This design was run with a modified .lib file in place of the original IHP SG13G2 PDK's. Gate delays, capacitances and power were changed (see the excerpt below), so these are not the results of the original IHP SG13G2. The PDK's .lef, .gds and wire RC files are unchanged.

--- src/rtl/fma_sequencer.sv ---
// Clocked instruction sequencer feeding the BF16 FMA datapath.
// Fetches each word, drives A/B/C, and captures the result into acc or disp.
module fma_sequencer #(
    parameter int ADDR_W      = 4,
    parameter int LAST_ADDR   = 15,
    parameter int HOLD_CYCLES = 0
) (
    input  logic              clk_in,
    input  logic              rst,
    input  logic              start,
    output logic [ADDR_W-1:0] instr_addr,
    input  logic [49:0]       instr_data,
    output logic [15:0]       A,
    output logic [15:0]       B,
    output logic [15:0]       C,
    input  logic [15:0]       fma_result,
    input  logic [6:0]        fma_flags,
    output logic [15:0]       acc_out,
    output logic [15:0]       disp_out,
    output logic [6:0]        flags_out,
    output logic              exc_sticky,
    output logic              busy,
    output logic              done
);

    localparam int CNT_W = (HOLD_CYCLES > 1) ? $clog2(HOLD_CYCLES) : 1;
    localparam logic [ADDR_W-1:0] LAST = ADDR_W'(LAST_ADDR);
    localparam logic [CNT_W-1:0] CNT_MAX =
        CNT_W'((HOLD_CYCLES > 0) ? HOLD_CYCLES - 1 : 0);

    typedef enum logic [2:0] {
        S_IDLE,
        S_FETCH,
        S_EXEC,
        S_HOLD,
        S_DONE
    } state_e;

    state_e            state_q, state_d;
    logic [ADDR_W-1:0] addr_q, addr_d;
    logic [49:0]       ir_q, ir_d;
    logic [15:0]       acc_q, acc_d;
    logic [15:0]       disp_q, disp_d;
    logic [6:0]        flags_q, flags_d;
    logic              exc_q, exc_d;
    logic [CNT_W-1:0]  cnt_q, cnt_d;
    logic              busy_q, busy_d;
    logic              done_q, done_d;
    logic              advance;

    always_comb begin
        state_d = state_q;
        addr_d  = addr_q;
        ir_d    = ir_q;
        acc_d   = acc_q;
        disp_d  = disp_q;
        flags_d = flags_q;
        exc_d   = exc_q;
        cnt_d   = cnt_q;
        advance = 1'b0;
        unique case (state_q)
            S_IDLE: begin
                addr_d = '0;
                exc_d  = 1'b0;
                if (start) state_d = S_FETCH;
            end
            S_FETCH: begin
                ir_d    = instr_data;
                state_d = S_EXEC;
            end
            S_EXEC: begin
                if (ir_q[49]) acc_d = fma_result;
                else          disp_d = fma_result;
                flags_d = fma_flags;
                exc_d   = exc_q | (|fma_flags[5:0]);
                if (HOLD_CYCLES == 0) begin
                    advance = 1'b1;
                end else begin
                    cnt_d   = '0;
                    state_d = S_HOLD;
                end
            end
            S_HOLD: begin
                if (cnt_q == CNT_MAX) advance = 1'b1;
                else                  cnt_d = cnt_q + 1'b1;
            end
            S_DONE: begin
                if (start) begin
                    addr_d  = '0;
                    exc_d   = 1'b0;
                    state_d = S_FETCH;
                end
            end
            default: state_d = S_IDLE;
        endcase
        // The last address parks in DONE rather than wrapping to zero.
        if (advance) begin
            if (addr_q == LAST) begin
                state_d = S_DONE;
            end else begin
                addr_d  = addr_q + 1'b1;
                state_d = S_FETCH;
            end
        end
        busy_d = (state_d == S_FETCH) || (state_d == S_EXEC) ||
                 (state_d == S_HOLD);
        done_d = (state_d == S_DONE);
    end

    always_ff @(posedge clk_in or negedge rst) begin
        if (!rst) begin
            state_q <= S_IDLE;
            addr_q  <= '0;
            ir_q    <= '0;
            acc_q   <= '0;
            disp_q  <= '0;
            flags_q <= '0;
            exc_q   <= 1'b0;
            cnt_q   <= '0;
            busy_q  <= 1'b0;
            done_q  <= 1'b0;
        end else begin
            state_q <= state_d;
            addr_q  <= addr_d;
            ir_q    <= ir_d;
            acc_q   <= acc_d;
            disp_q  <= disp_d;
            flags_q <= flags_d;
            exc_q   <= exc_d;
            cnt_q   <= cnt_d;
            busy_q  <= busy_d;
            done_q  <= done_d;
        end
    end

    assign instr_addr = addr_q;
    assign A          = ir_q[47:32];
    assign B          = ir_q[31:16];
    assign C          = ir_q[48] ? ir_q[15:0] : acc_q;
    assign acc_out    = acc_q;
    assign disp_out   = disp_q;
    assign flags_out  = flags_q;
    assign exc_sticky = exc_q;
    assign busy       = busy_q;
    assign done       = done_q;

endmodule

--- config.mk ---
export PLATFORM = ihp-sg13g2
export DESIGN_NAME = fma_sequencer
export DESIGN_NICKNAME = d
export VERILOG_FILES = /design/src/rtl/fma_sequencer.sv
export SDC_FILE = /design/constraint.sdc
export NUM_CORES = 1
export LEC_CHECK = 0
export ABC_AREA = 1
export BUFFER_PORTS_ARGS = -buffer_cell sg13g2_buf_2
export CAP_MARGIN = 15
export CORE_MARGIN = 20
export CORE_UTILIZATION = 43
export CTS_CLUSTER_SIZE = 6
export DETAILED_ROUTE_END_ITERATION = 12
export GPL_TIMING_DRIVEN = 0
export LIB_FILES = /design/modified/sg13g2_stdcell_typ_1p20V_25C.lib
export PLACE_DENSITY = 0.76
export SYNTH_ARGS = -nofsm -noshare
export SYNTH_HDL_FRONTEND = slang
export SYNTH_SLANG_ARGS = --single-unit
--- constraint.sdc ---
create_clock -name clk_in -period 1.5 [get_ports clk_in]
set_clock_uncertainty 0.15 [all_clocks]
set_input_delay 0.075 -clock clk_in [delete_from_list [all_inputs] [get_ports clk_in]]
set_output_delay 0.075 -clock clk_in [all_outputs]
set_load 0.05 [all_outputs]
--- ihp-sg13g2_excerpts/config.mk ---
# Some lines of ihp-sg13g2/config.mk
# A value set with ?= is a default, which the design's own settings replace.
export DONT_USE_CELLS += \
sg13g2_lgcp_1 \
sg13g2_sighold \
sg13g2_slgcp_1 \
sg13g2_dfrbp_2
export IO_PLACER_V ?= Metal2
export IO_PLACER_H ?= Metal3
export MIN_ROUTING_LAYER    ?= Metal2
export MAX_ROUTING_LAYER    ?= Metal5
--- ihp-sg13g2_excerpts/tech.lef ---
# Some lines of ihp-sg13g2/lef/sg13g2_tech.lef
LAYER Metal1
  TYPE ROUTING ;
  DIRECTION HORIZONTAL ;
  PITCH 0.42 ;
  WIDTH 0.16 ;
END Metal1
LAYER Metal2
  TYPE ROUTING ;
  DIRECTION VERTICAL ;
  PITCH 0.48 ;
  WIDTH 0.20 ;
END Metal2
LAYER Metal3
  TYPE ROUTING ;
  DIRECTION HORIZONTAL ;
  PITCH 0.42 ;
  WIDTH 0.20 ;
END Metal3
LAYER Metal4
  TYPE ROUTING ;
  DIRECTION VERTICAL ;
  PITCH 0.48 ;
  WIDTH 0.20 ;
END Metal4
LAYER Metal5
  TYPE ROUTING ;
  DIRECTION HORIZONTAL ;
  PITCH 0.42 ;
  WIDTH 0.20 ;
END Metal5
# Some lines of ihp-sg13g2/lef/sg13g2_stdcell.lef
SITE CoreSite
  CLASS CORE ;
  SIZE 0.48 BY 3.78 ;
END CoreSite
--- ihp-sg13g2_excerpts/setRC.tcl ---
# Some lines of ihp-sg13g2/setRC.tcl
# kohm/um and pF/um, for estimates until the routed wires are extracted.
set_layer_rc -layer Metal2 -resistance 2.53519E-03 -capacitance 1.69121E-04
set_layer_rc -layer Metal3 -resistance 1.54329E-03 -capacitance 1.82832E-04
set_layer_rc -layer Metal4 -resistance 6.31424E-04 -capacitance 1.66454E-04
set_layer_rc -layer Metal5 -resistance 6.84051E-04 -capacitance 8.57431E-05
set_wire_rc -signal -resistance 2.07259E-03 -capacitance 1.73072E-04
set_wire_rc -clock -resistance 2.48603E-03 -capacitance 1.44812E-04
--- ihp-sg13g2_excerpts/modified/cells.lib ---
/* modified .lib (not the original values) */
/* An excerpt, not the whole library; the values are the modified ones that the flow read. It holds,
   for a selection of cell families, the type with the most total area after synthesis of run 1. It
   also covers part of the worst setup path after layout of run 1. Delay tables are given for some
   arcs of that path, cut to the rows and columns near its slews and loads. Where several tables fit
   an arc's edges, the slowest sets its delay; tables that set no delay on this path are left out.
   The other tables are samples, cut to their first index points. Other cells, attributes and tables
   are omitted. */
/* /design/modified/sg13g2_stdcell_typ_1p20V_25C.lib (modified) */
library (sg13g2_stdcell_typ_1p20V_25C) {
  delay_model : table_lookup;
  capacitive_load_unit (1,pf);
  leakage_power_unit : "1pW";
  time_unit : "1ns";
  voltage_unit : "1V";
  nom_voltage : 1.2;
  power_lut_template (POWER_7x7ds1) {
    variable_1 : input_transition_time;
    variable_2 : total_output_net_capacitance;
  }
  lu_table_template (TIMING_DELAY_7x7ds1) {
    variable_1 : input_net_transition;
    variable_2 : total_output_net_capacitance;
  }
  power_lut_template (passive_POWER_7x1ds1) {
    variable_1 : input_transition_time;
  }
  cell (sg13g2_a21oi_1) {
    area : 9.072;
    cell_leakage_power : 56.0937;
    pin (Y) {
      direction : "output";
      function : "!((A1*A2)+B1)";
      timing () {
        related_pin : "A1";
        timing_sense : negative_unate;
        timing_type : combinational;
        cell_rise (TIMING_DELAY_7x7ds1) {
          index_1 ("0.0186, 0.0966");
          index_2 ("0.001, 0.0234");
          values ( \
            "0.0713035, 0.271629", \
            "0.110425, 0.320966" \
          );
        }
      }
    }
    pin (A1) {
      direction : "input";
      capacitance : 0.00298378;
      rise_capacitance : 0.00295606;
      fall_capacitance : 0.0030115;
    }
    pin (A2) {
      direction : "input";
      capacitance : 0.003019;
      rise_capacitance : 0.00306486;
      fall_capacitance : 0.00297313;
    }
    pin (B1) {
      direction : "input";
      capacitance : 0.00284951;
      rise_capacitance : 0.00291931;
      fall_capacitance : 0.00277971;
    }
  }
  cell (sg13g2_buf_1) {
    area : 7.2576;
    cell_leakage_power : 94.8726;
    pin (X) {
      direction : "output";
      function : "A";
    }
    pin (A) {
      direction : "input";
      capacitance : 0.00237656;
      rise_capacitance : 0.00240737;
      fall_capacitance : 0.00234575;
    }
  }
  cell (sg13g2_buf_8) {
    area : 23.5872;
    pin (X) {
      direction : "output";
      function : "A";
      timing () {
        related_pin : "A";
        timing_sense : positive_unate;
        timing_type : combinational;
        cell_fall (TIMING_DELAY_7x7ds1) {
          index_1 ("0.0186, 0.0966");
          index_2 ("0.001, 0.1872");
          values ( \
            "0.081953, 0.167159", \
            "0.130257, 0.217036" \
          );
        }
      }
    }
    pin (A) {
      direction : "input";
      capacitance : 0.00899407;
      rise_capacitance : 0.00914429;
      fall_capacitance : 0.00884386;
    }
  }
  cell (sg13g2_dfrbpq_1) {
    area : 48.9888;
    cell_leakage_power : 362.466;
    pin (Q) {
      direction : "output";
      function : "IQ";
    }
    pin (CLK) {
      direction : "input";
      capacitance : 0.00412682;
      rise_capacitance : 0.00442433;
      fall_capacitance : 0.00377973;
      internal_power () {
        rise_power (passive_POWER_7x1ds1) {
          index_1 ("0.0186, 0.0966, 0.174");
          values ( \
            "0.00883744, 0.0085284, 0.00854952" \
          );
        }
      }
    }
    pin (D) {
      direction : "input";
      capacitance : 0.00211523;
      rise_capacitance : 0.0021002;
      fall_capacitance : 0.00213028;
    }
    pin (RESET_B) {
      direction : "input";
      capacitance : 0.00757912;
      rise_capacitance : 0.00759392;
      fall_capacitance : 0.00756679;
    }
    ff (IQ,IQN) {
      clear : "RESET_B'";
      clocked_on : "CLK";
      next_state : "D";
    }
  }
  cell (sg13g2_dfrbpq_2) {
    area : 50.8032;
    pin (Q) {
      direction : "output";
      function : "IQ";
      timing () {
        related_pin : "CLK";
        timing_sense : non_unate;
        timing_type : rising_edge;
        cell_fall (TIMING_DELAY_7x7ds1) {
          index_1 ("0.0186, 0.0966");
          index_2 ("0.001, 0.0468, 0.078");
          values ( \
            "0.220171, 0.302503, 0.348781", \
            "0.269772, 0.35201, 0.398338" \
          );
        }
      }
    }
    pin (CLK) {
      direction : "input";
      capacitance : 0.0041408;
      rise_capacitance : 0.00443881;
      fall_capacitance : 0.00379311;
    }
    pin (D) {
      direction : "input";
      capacitance : 0.00212069;
      rise_capacitance : 0.00210586;
      fall_capacitance : 0.00213553;
    }
    pin (RESET_B) {
      direction : "input";
      capacitance : 0.00764477;
      rise_capacitance : 0.00766021;
      fall_capacitance : 0.00763191;
    }
    ff (IQ,IQN) {
      clear : "RESET_B'";
      clocked_on : "CLK";
      next_state : "D";
    }
  }
  cell (sg13g2_inv_1) {
    area : 5.4432;
    cell_leakage_power : 37.8019;
    pin (Y) {
      direction : "output";
      function : "!(A)";
    }
    pin (A) {
      direction : "input";
      capacitance : 0.00424383;
      rise_capacitance : 0.00432042;
      fall_capacitance : 0.00416725;
    }
  }
  cell (sg13g2_inv_2) {
    area : 7.2576;
    pin (Y) {
      direction : "output";
      function : "!(A)";
      timing () {
        related_pin : "A";
        timing_sense : negative_unate;
        timing_type : combinational;
        cell_rise (TIMING_DELAY_7x7ds1) {
          index_1 ("0.0186, 0.0966");
          index_2 ("0.001, 0.0468");
          values ( \
            "0.021637, 0.102006", \
            "0.0407328, 0.153326" \
          );
        }
      }
    }
    pin (A) {
      direction : "input";
      capacitance : 0.00839882;
      rise_capacitance : 0.00854907;
      fall_capacitance : 0.00824856;
    }
  }
  cell (sg13g2_mux2_1) {
    area : 18.144;
    cell_leakage_power : 201.998;
    pin (X) {
      direction : "output";
      function : "(!S*A0)+(S*A1)";
      timing () {
        related_pin : "A0";
        timing_sense : positive_unate;
        timing_type : combinational;
        cell_rise (TIMING_DELAY_7x7ds1) {
          index_1 ("0.0186, 0.0966");
          index_2 ("0.001, 0.0234");
          values ( \
            "0.0629876, 0.119291", \
            "0.0913016, 0.14787" \
          );
        }
      }
      internal_power () {
        related_pin : "S";
        rise_power (POWER_7x7ds1) {
          index_1 ("0.0186, 0.0966");
          index_2 ("0.001, 0.0234, 0.039");
          values ( \
            "0.0115275, 0.0120109, 0.0120458", \
            "0.0114115, 0.0118703, 0.0119445" \
          );
        }
      }
    }
    pin (A0) {
      direction : "input";
      capacitance : 0.00378155;
      rise_capacitance : 0.00383929;
      fall_capacitance : 0.00372379;
    }
    pin (A1) {
      direction : "input";
      capacitance : 0.00392307;
      rise_capacitance : 0.00398058;
      fall_capacitance : 0.00386556;
    }
    pin (S) {
      direction : "input";
      capacitance : 0.00686842;
      rise_capacitance : 0.00693136;
      fall_capacitance : 0.00680548;
    }
  }
  cell (sg13g2_nand2_1) {
    area : 7.2576;
    cell_leakage_power : 60.9342;
    pin (Y) {
      direction : "output";
      function : "!(A*B)";
      timing () {
        related_pin : "A";
        timing_sense : negative_unate;
        timing_type : combinational;
        cell_rise (TIMING_DELAY_7x7ds1) {
          index_1 ("0.0186, 0.0966, 0.174");
          index_2 ("0.001, 0.0234");
          values ( \
            "0.0311237, 0.118999", \
            "0.0598767, 0.177433", \
            "0.0742256, 0.223732" \
          );
        }
      }
    }
    pin (A) {
      direction : "input";
      capacitance : 0.00320338;
      rise_capacitance : 0.00324968;
      fall_capacitance : 0.00315708;
    }
    pin (B) {
      direction : "input";
      capacitance : 0.00330571;
      rise_capacitance : 0.00343659;
      fall_capacitance : 0.00317482;
    }
  }
  cell (sg13g2_nor2_2) {
    area : 10.8864;
    pin (Y) {
      direction : "output";
      function : "!(A+B)";
      timing () {
        related_pin : "A";
        timing_sense : negative_unate;
        timing_type : combinational;
        cell_rise (TIMING_DELAY_7x7ds1) {
          index_1 ("0.0186, 0.0966, 0.174");
          index_2 ("0.0234, 0.039, 0.0648");
          values ( \
            "0.162491, 0.231887, 0.346149", \
            "0.209454, 0.280068, 0.394977", \
            "0.245917, 0.32065, 0.437846" \
          );
        }
      }
    }
    pin (A) {
      direction : "input";
      capacitance : 0.00841481;
      rise_capacitance : 0.00834852;
      fall_capacitance : 0.00848111;
    }
    pin (B) {
      direction : "input";
      capacitance : 0.00812626;
      rise_capacitance : 0.00833912;
      fall_capacitance : 0.00791339;
    }
  }
  cell (sg13g2_nor3_2) {
    area : 16.3296;
    cell_leakage_power : 96.5692;
    pin (Y) {
      direction : "output";
      function : "!(A+B+C)";
    }
    pin (A) {
      direction : "input";
      capacitance : 0.00835155;
      rise_capacitance : 0.00825617;
      fall_capacitance : 0.00844693;
    }
    pin (B) {
      direction : "input";
      capacitance : 0.00834011;
      rise_capacitance : 0.00833772;
      fall_capacitance : 0.00834249;
    }
    pin (C) {
      direction : "input";
      capacitance : 0.00807918;
      rise_capacitance : 0.00832757;
      fall_capacitance : 0.00783078;
    }
  }
  cell (sg13g2_o21ai_1) {
    area : 9.072;
    cell_leakage_power : 87.3816;
    pin (Y) {
      direction : "output";
      function : "!((A1+A2)*B1)";
      timing () {
        related_pin : "B1";
        timing_sense : negative_unate;
        timing_type : combinational;
        when : "(!A1 * A2)";
        cell_fall (TIMING_DELAY_7x7ds1) {
          index_1 ("0.0186, 0.0966, 0.174");
          index_2 ("0.001, 0.0234");
          values ( \
            "0.0351124, 0.144234", \
            "0.0590165, 0.189641", \
            "0.07171, 0.228457" \
          );
        }
      }
      internal_power () {
        related_pin : "B1";
        rise_power (POWER_7x7ds1) {
          index_1 ("0.0186, 0.0966, 0.174");
          index_2 ("0.001, 0.0234, 0.039");
          values ( \
            "0.00245112, 0.00319442, 0.00318338", \
            "0.00222914, 0.00285281, 0.00290921", \
            "0.00244375, 0.00264344, 0.0028408" \
          );
        }
      }
    }
    pin (A1) {
      direction : "input";
      capacitance : 0.00498989;
      rise_capacitance : 0.00512699;
      fall_capacitance : 0.0048528;
    }
    pin (A2) {
      direction : "input";
      capacitance : 0.00494409;
      rise_capacitance : 0.00522076;
      fall_capacitance : 0.00466742;
    }
    pin (B1) {
      direction : "input";
      capacitance : 0.00475025;
      rise_capacitance : 0.00488344;
      fall_capacitance : 0.00461707;
    }
  }
  cell (sg13g2_or2_1) {
    area : 9.072;
    cell_leakage_power : 113.746;
    pin (X) {
      direction : "output";
      function : "(A+B)";
      timing () {
        related_pin : "A";
        timing_sense : positive_unate;
        timing_type : combinational;
        cell_rise (TIMING_DELAY_7x7ds1) {
          index_1 ("0.0186, 0.0966, 0.174");
          index_2 ("0.001, 0.0234");
          values ( \
            "0.0552394, 0.119894", \
            "0.0916598, 0.156827", \
            "0.115147, 0.181167" \
          );
        }
      }
    }
    pin (A) {
      direction : "input";
      capacitance : 0.00283906;
      rise_capacitance : 0.00282819;
      fall_capacitance : 0.00284992;
    }
    pin (B) {
      direction : "input";
      capacitance : 0.00264169;
      rise_capacitance : 0.0027013;
      fall_capacitance : 0.00258206;
    }
  }
}
The following results are with the modified .lib, not the original.
### The excerpt's cells in the synthesized netlist of run 1

Instances and area
* dfrbpq_1: count 98, total area 4800.9 um2
* mux2_1: count 67, total area 1215.6 um2
* o21ai_1: count 44, total area 399.2 um2
* nand2_1: count 49, total area 355.6 um2
* buf_1: count 34, total area 246.8 um2
* inv_1: count 28, total area 152.4 um2
* buf_8: count 5, total area 117.9 um2
* a21oi_1: count 4, total area 36.3 um2
* nor3_2: count 1, total area 16.3 um2
* nor2_2: count 1, total area 10.9 um2
* or2_1: count 1, total area 9.1 um2
* inv_2: count 1, total area 7.3 um2
* types not in the excerpt (10): count 20, total area 232.2 um2
* all cells: count 353, total area 7600.5 um2

### Worst setup path after layout of run 1, arc by arc

Loads are pin plus wire capacitance. Wire resistance can move a delay away from a plain table lookup.

* kind: register to register
* clock arrival at the launching flip-flop: 0.4589 ns

Arcs
* dfrbpq_2: timing arc CLK to Q, edge in and out rise to fall, input wire delay 0.0000 ns, slew at the input 0.0547 ns, fanout 3, load 0.0172 pF, cell delay 0.2721 ns
* inv_2: timing arc A to Y, edge in and out fall to rise, input wire delay 0.0002 ns, slew at the input 0.0516 ns, fanout 2, load 0.0141 pF, cell delay 0.0565 ns
* nand2_2: timing arc B to Y, edge in and out rise to fall, input wire delay 0.0001 ns, slew at the input 0.0487 ns, fanout 2, load 0.0143 pF, cell delay 0.1000 ns
* nor2_2: timing arc A to Y, edge in and out fall to rise, input wire delay 0.0002 ns, slew at the input 0.0833 ns, fanout 4, load 0.0255 pF, cell delay 0.2106 ns
* nand2b_2: timing arc B to Y, edge in and out rise to fall, input wire delay 0.0005 ns, slew at the input 0.1877 ns, fanout 3, load 0.0137 pF, cell delay 0.1410 ns
* buf_4: timing arc A to X, edge in and out fall to fall, input wire delay 0.0001 ns, slew at the input 0.1055 ns, fanout 2, load 0.0235 pF, cell delay 0.1540 ns
* buf_8: timing arc A to X, edge in and out fall to fall, input wire delay 0.0003 ns, slew at the input 0.0445 ns, fanout 2, load 0.0146 pF, cell delay 0.1043 ns
* buf_1: timing arc A to X, edge in and out fall to fall, input wire delay 0.0000 ns, slew at the input 0.0284 ns, fanout 2, load 0.0151 pF, cell delay 0.1190 ns
* nand2_1: timing arc A to Y, edge in and out fall to rise, input wire delay 0.0003 ns, slew at the input 0.0717 ns, fanout 1, load 0.0054 pF, cell delay 0.0720 ns
* o21ai_1: timing arc B1 to Y, edge in and out rise to fall, input wire delay 0.0000 ns, slew at the input 0.0564 ns, fanout 1, load 0.0070 pF, cell delay 0.0788 ns

* data arrival time: 1.7689 ns
* data required time: 1.6477 ns
* slack: -0.1212 ns

The following results are with the modified .lib, not the original.
==> qor.txt, run 1 <==
run status = finished with violations
violated checks = max-fanout violations, negative setup slack
Unique masters post-synth = 22
hold path cells = 3
Fillers = 712
final WL = 20.6 mm
# clock sinks = 98
setup total negative slack = -2130 ps
routed vias = 3,744
Worst R2R Setup Slack = -120 ps
RD Place Congestion = 0.585
terminus of the critical flop-to-flop path = disp_out[2]
RSZ-0062 raised after global routing = true
die area = 29,900 um^2
Area growth, synth to finish = 57.6%
Layout Nets = 743
I/O pin count = 170
DR pass1 iterations = 4
DP Area = 9370 um^2
Static Leak = 361 nW
first-pass GRT wire length = 30.3 mm
Hold Path End = ir_q[39]
endpoints failing hold = 0
Syn Std Cell Area = 7600 um^2
number of diodes = 0
die width = 173 um
post-layout util = 70.3%
peak supply drop = 0.0181 V
clk buf depth = 2
Max Fclk = 617 MHz
overall routing resource usage = 9.04%
CTS tree = done
Synth Area per Inst = 21.5 um^2
Power, Total = 14.2 mW
CP Class = flop to flop
Yosys warning count = 1
Via density = 5.51
FF-to-FF Start = done
initial core utilization = 44.6%
Mapped Cells = 353
hold_ws = 152 ps
fin crit period = 1620 ps
cts bufs inserted = 17
r2r worst-path depth = 9
HPWL after DPL = 14.8 mm
max-fanout violation count = 1
Hold Path Class = primary input to flop
Seq/Total Area, Yosys = 63.2%
clock-pin transition on the worst setup and hold timing paths = 60 ps
CP Max Fanout = 4
hold path startpoint = instr_data[39]
final setup fails = 35
Seq cells post-synth = 98
fin crit share = 108%
initial antenna violation count = 0
Worst EP required = 1650 ps
CP startpoint kind = flop
post-DR wirelength/cell = 30.3 um
final slew viol count = 0
# rows = 34
Core Area = 17,000 um^2
port bufs = 169
Power Density = 1190 nW/um^2
die height = 173 um
pin count of the biggest net entering global routing = 17
CTS root buffer = buf_4
dpl ws = -766 ps
share of cells above drive strength 1 = 36.8%
CP endpoint kind = flop
GRT overflow = 0
worst-margin pin slew = 430 ps
number of remaining DRC errors = 0
vias in the first global route = 3,898
CP arrival = 1770 ps
Inst Count DP = 553
H-tree lvl count = 4
slew margin rel. = 82.9%
Top FF cell, synth = dfrbpq_1
Non-Filler Instances = 679
DRT iter0 DRCs = 187
syn_nets = 429
worst skew pair latency = 460 ps
Max Cap Viol = 0
TAP cells = 0
fin area = 12,000 um^2
setup ws final = -121 ps
Antenna Nets Post-Route = 0
==> layout by cell type, fill, tap and decap left out, drive strengths merged <==
master / Yosys / final
a21oi: 4 / 4
buf: 46 / 284
dfrbpq: 98 / 98
dlygate4sd3: 0 / 74
inv: 29 / 43
mux2: 67 / 67
nand2: 51 / 51
nand2b: 3 / 3
nand3: 2 / 2
nand3b: 2 / 2
nand4: 2 / 2
nor2: 2 / 2
nor2b: 1 / 1
nor3: 1 / 1
o21ai: 44 / 44
or2: 1 / 1
==> report_power, final <==
| group | internal (mW) | switching, mW | total, mW |
|---|---|---|---|
| sequential | 4.22 | 0.582 | 4.80 |
| clock | 0.950 | 0.839 | 1.79 |
| combinational | 3.58 | 4.02 | 7.60 |
==> how the worst max path moves through the flow <==
stage	start	to	slack, ps	depth (start not counted)
after global routing	done	disp_out[7]	-200	8
after global placement	rst	flags_out[2]	-1220	1
after floorplan	done	acc_out[11]	-110	7
final	done	disp_out[2]	-120	9
after CTS	done	disp_out[7]	-50	7
after detailed placement	state_q[0]	ir_q[18]	-770	5
==> per-layer routing <==
metal,vias to the layer above,GRT usage [%],routed length [um]
Metal5,-,0,0
Metal2,1777,25.7,12300
Metal3,95,11.8,7630
Metal1,1872,-,-
Metal4,0,0.404,658
==> critical path, stage by stage, from the launching register on <==
cell and delay (ps):
dfrbpq_2 270, inv_2 60, nand2_2 100, nor2_2 210, nand2b_2 140, buf_4 150
buf_8 100, buf_1 120, nand2_1 70, o21ai_1 80
==> what timing repair did <==
action,in CTS,in global routing
resized for setup,66,43
setup buffers,14,10
pin swaps,6,7
hold buffers,74,0
hold endpoints to repair,93,0
setup endpoints to repair,114,91
==> layout make-up <==
class                      count  area, um^2  share of cell area, %
buffer                        44         572                   4.77
clock buffer                  17         392                   3.27
clock inverter                14        76.2                  0.636
inverter                      29         167                   1.39
multi-input combinational    180        2240                   18.7
sequential                    98        4810                   40.1
timing repair buffer         297        3720                   31.1
==> Yosys cell counts (2+ instances only) <==
| library cell | count | area [um^2] |
|---|---|---|
| a21oi_1 | 4 | 36.3 |
| buf_1 | 34 | 247 |
| buf_4 | 6 | 87.1 |
| buf_8 | 5 | 118 |
| dfrbpq_1 | 98 | 4800 |
| inv_1 | 28 | 152 |
| mux2_1 | 67 | 1220 |
| nand2_1 | 49 | 356 |
| nand2_2 | 2 | 21.8 |
| nand2b_1 | 2 | 18.1 |
| nand3_1 | 2 | 18.1 |
| nand3b_1 | 2 | 25.4 |
| nand4_1 | 2 | 21.8 |
| o21ai_1 | 44 | 399 |
==> state kept, by name, indices dropped and copies added, names as in the netlist <==
register,count
acc_out,16
busy,1
disp_out,16
done,1
exc_sticky,1
flags_out,7
instr_addr,4
ir_q,50
state_q,2
==> logic make-up after synthesis <==
kind of cell    synth area share (%)
flops                           63.2
buf+inv                         8.16
mux                             16.0
simple gates                    6.95
compound gates                  5.73
Power figures use the tool's default switching activity.
==> run 2: changes to the inputs <==
PLACE_DENSITY = 0.75   (was 0.76)
The following results are with the modified .lib, not the original.
==> run 2 against run 1 <==
Sequential cell count unchanged. Wire length down 1.2%. Clock power about the same. The run still ends with max-fanout violations, negative setup slack unresolved. Worst hold slack worse by 62 ps. Die area unchanged. Largest cell class unchanged. Sequential share of layout area up 0.57 points. Maximum frequency up 4.5%. Sequential power about the same. Cell count down 0.59%.
==> qor.txt, run 2 (synthesis results as in run 1) <==
run status = finished with violations
violated checks = max-fanout violations, negative setup slack
Int Power = 8.56 mW
final WL = 20.3 mm
Area growth, synth to finish = 55.4%
DRT iter0 DRCs = 166
fin crit period = 1550 ps
die width = 173 um
routed vias = 3,719
Sequential Power Share = 34.4%
most frequent cells in the layout = buf_2, dfrbpq_1, dlygate4sd3_1
final setup fails = 7
r2r worst-path depth = 8
FF-to-FF Start = done
Via density = 5.51
sequential cell area = 4810 um^2
peak supply drop = 0.0179 V
HPWL after DPL = 14.4 mm
CP arrival = 1680 ps
worst skew pair latency = 460 ps
Core Area = 17,000 um^2
most common cell after layout, fill and taps aside = buf_2
most flop-heavy register = ir_q
I/O pin count = 170
fin crit share = 103%
number of diodes = 0
clk buf depth = 2
RSZ-0062 raised after global routing = true
die area = 29,900 um^2
terminus of the critical flop-to-flop path = acc_out[8]
CP endpoint kind = flop
CP startpoint kind = flop
Antenna Nets Post-Route = 0
post-DR wirelength/cell = 30.1 um
GRT overflow = 0
share of cells above drive strength 1 = 36.3%
Fillers = 692
fin area = 11,800 um^2
CTS root buffer = buf_4
dpl ws = -767 ps
TAP cells = 0
DP Area = 9370 um^2
Power Density = 1180 nW/um^2
cts bufs inserted = 17
# clock sinks = 98
die height = 173 um
CP Class = flop to flop
number of remaining DRC errors = 0
H-tree lvl count = 4
initial antenna violation count = 0
port bufs = 169
# rows = 34
Layout Nets = 739
multi-input combinational cell area = 2230 um^2
Max Cap Viol = 0
max reg flops = 50
slew margin rel. = 83.4%
initial core utilization = 44.6%
DR pass1 iterations = 4
Worst R2R Setup Slack = -50 ps
Max Fclk = 645 MHz
vias in the first global route = 3,843
endpoints failing hold = 0
worst-margin pin slew = 416 ps
pin count of the biggest net entering global routing = 17
CTS tree = done
setup ws final = -50.8 ps
CP Max Fanout = 8
Switch Pwr = 5.38 mW
Hold Path Class = primary input to async pin
clock-pin transition on the worst setup and hold timing paths = 60 ps
Clock power frac = 12.8%
RD Place Congestion = 0.585
Static Leak = 370 nW
final slew viol count = 0
first-pass GRT wire length = 29.8 mm
Worst EP required = 1620 ps
overall routing resource usage = 8.98%
max-fanout violation count = 1
Logic pwr share = 52.8%
Sw Share = 38.6%
## run 2: changes by cell type in the layout (fill, tap and decap cells not counted), moves of 2 or more
cell / delta
buf_1: -2
buf_16: -3
buf_4: +5
nand2_1: +3
buf_8: -3
nand2_2: -3
## run 2: what timing repair did
item                                   in CTS  in global routing
endpoints found under the hold margin      94                  0
hold buffers                               74                  0
resized for setup                          66                 32
pin swaps                                   6                  6
setup buffers                              15                  4
setup endpoints to repair                 106                 92
## run 2: stage by stage
step	utilization, %	total power, mW	setup TNS, ps	instances	hold slack, ps
4_1_cts	67.7	13.5	-705	672	84.3
3_3_place_gp	53.7	10.8	-141490	522	135
6_report	69.4	13.9	-123	675	90.3
2_1_floorplan	-	9.08	-7430	353	52.2
3_5_place_dp	55.0	11.0	-51880	553	136
5_1_grt	69.4	14.5	-3160	675	81.9
## run 2: power by group through the flow
stage | clock [mW] | sequential (mW) | combinational, mW
3_3_place_gp | 0 | 4.76 | 5.99
3_5_place_dp | 0 | 4.78 | 6.18
6_report | 1.78 | 4.80 | 7.37
4_1_cts | 1.82 | 4.77 | 6.88
5_1_grt | 1.91 | 4.90 | 7.68
2_1_floorplan | 0 | 5.53 | 3.55
## run 2: final cells by class
cell class	count	share of cell area, %
buffer	44	4.50
clock inverter	14	0.645
timing repair buffer	293	30.5
clock buffer	17	3.32
multi-input combinational	180	18.9
inverter	29	1.41
sequential	98	40.7
## run 2: worst max path at each step
stage / from / end / slack, ps
detailed placement: state_q[0] / ir_q[19] / -770
global route: done / disp_out[15] / -130
global placement: rst / flags_out[2] / -1220
floorplan: done / acc_out[11] / -110
CTS: ir_q[48] / C[12] / -50
finish: done / acc_out[8] / -50
## run 2: worst max-delay path, cell delays in order, from the launching register on
cell and delay [ps]:
dfrbpq_2 270, inv_2 50, nand2_2 90, nor2_2 170
nand2_2 120, buf_8 150, buf_8 110, buf_16 100
o21ai_1 140
## run 2: routing by layer
| layer | track usage (%) | vias to the layer above | wire, um |
|---|---|---|---|
| Metal2 | 25.1 | 1741 | 12000 |
| Metal1 | - | 1862 | - |
| Metal5 | 0 | - | 0 |
| Metal4 | 0.749 | 0 | 986 |
| Metal3 | 11.8 | 116 | 7380 |
==> run 3: changes to the inputs <==
CTS_CLUSTER_DIAMETER = 80   (was not set)
PLACE_DENSITY = 0.72   (was 0.75)
clock period = 1.6 ns   (was 1.5 ns; I/O delays follow)
The following results are with the modified .lib, not the original.
==> run 3 against run 2 <==
The run still ends with max-fanout violations, negative setup slack unresolved. Critical path depth unchanged. Utilization down 0.92 points. Global-route usage down 0.35 points. Sequential cell count unchanged. Clock-buffer cell count unchanged.
==> qor.txt, run 3 (synthesis results as in run 1) <==
run status = finished with violations
violated checks = max-fanout violations, negative setup slack
cts bufs inserted = 17
Max Cap Viol = 0
# rows = 34
DRT iter0 DRCs = 197
I/O pin count = 170
Max Fclk = 602 MHz
fin crit share = 104%
CTS tree = done
TAP cells = 0
Static Leak = 370 nW
final slew viol count = 0
endpoints failing hold = 0
vias in the first global route = 3,818
most frequent cells in the layout = buf_2, dfrbpq_1, dlygate4sd3_1
peak supply drop = 0.0116 V
Fillers = 726
max-fanout violation count = 1
CP Max Fanout = 8
die width = 173 um
CP Class = flop to flop
clk buf depth = 2
Power Density = 1090 nW/um^2
Via density = 5.41
initial antenna violation count = 0
die height = 173 um
fin area = 11,700 um^2
RSZ-0062 raised after global routing = true
GRT overflow = 0
clock-pin transition on the worst setup and hold timing paths = 60 ps
CTS root buffer = buf_4
HPWL after DPL = 14.2 mm
RD Place Congestion = 0.568
setup ws final = -60.3 ps
post-layout util = 68.4%
Antenna Nets Post-Route = 0
CP arrival = 1770 ps
first-pass GRT wire length = 28.7 mm
overall routing resource usage = 8.63%
most flop-heavy register = ir_q
number of diodes = 0
worst skew pair latency = 470 ps
CP endpoint kind = flop
slew margin rel. = 83.4%
pin count of the biggest net entering global routing = 17
# clock sinks = 98
worst-margin pin slew = 417 ps
initial core utilization = 44.6%
routed vias = 3,645
Worst EP required = 1710 ps
final setup fails = 7
hold_ws = 147 ps
H-tree lvl count = 4
most common cell after layout, fill and taps aside = buf_2
number of remaining DRC errors = 0
post-DR wirelength/cell = 28.6 um
die area = 29,900 um^2
Hold Path Class = primary input to flop
Layout Nets = 738
port bufs = 169
final WL = 19.3 mm
share of cells above drive strength 1 = 35.8%
Worst R2R Setup Slack = -60 ps
Area growth, synth to finish = 53.3%
max reg flops = 50
fin crit period = 1660 ps
Core Area = 17,000 um^2
DP Area = 9350 um^2
CP startpoint kind = flop
DR pass1 iterations = 4
-- run 3: timing repair --
action | in CTS | in global routing
setup buffers | 10 | 10
resized for setup | 27 | 51
endpoints found under the hold margin | 93 | 0
hold buffers | 74 | 0
endpoints found under the setup margin | 106 | 83
pin swaps | 4 | 8
-- run 3: final cells by class --
type                    instances  area, um^2  share of cell area [%]
repair buffers                292        3500                    30.1
clock inverters                14        76.2                   0.654
clock buffers                  17         392                    3.36
multi-input cells             180        2220                    19.0
plain buffers                  44         497                    4.27
flip-flops and latches         98        4810                    41.3
inverters                      29         160                    1.37
-- run 3: report_power, final --
part | internal (mW) | switching [mW] | total [mW]
clock network | 0.892 | 0.768 | 1.66
logic | 2.97 | 3.65 | 6.62
registers | 3.96 | 0.514 | 4.47
-- run 3: critical path, cell delays in order, from the launching register on --
cell and delay, ps:
dfrbpq_2 270, inv_2 50, nand2_2 90, nor2_2 190
nand2_2 160, buf_2 160, buf_8 110, buf_16 100
o21ai_1 170
-- run 3: stage by stage --
| stage | worst slack, ps | instances | power (mW) | TNS, ps |
|---|---|---|---|---|
| global route | -131 | 674 | 13.3 | -2780 |
| global placement | -1130 | 522 | 10.1 | -124040 |
| floorplan | -6.71 | 353 | 8.50 | -50.3 |
| detailed placement | -653 | 551 | 10.2 | -43680 |
| finish | -60.3 | 674 | 12.8 | -125 |
| CTS | 2.08 | 665 | 12.2 | 0 |
-- run 3: path summary, 6_finish.rpt --
| path | startpoint | to | cells after the start |
|---|---|---|---|
| setup / recovery | done | acc_out[10] | 8 |
| hold / removal | instr_data[43] | ir_q[43] | 3 |
| setup reg to reg | done | acc_out[10] | 8 |
| hold reg to reg | ir_q[33] | ir_q[33] | 1 |
| max in group asynchronous | rst | disp_out[3] | 4 |
| min in group asynchronous | rst | state_q[1] | 3 |
-- run 3: routing by layer --
layer   vias up  track usage, %  wire, um
Metal5        -               0         0
Metal4        0           0.359       896
Metal3       96            11.8      7280
Metal2     1698            23.9     11100
Metal1     1851               -         -
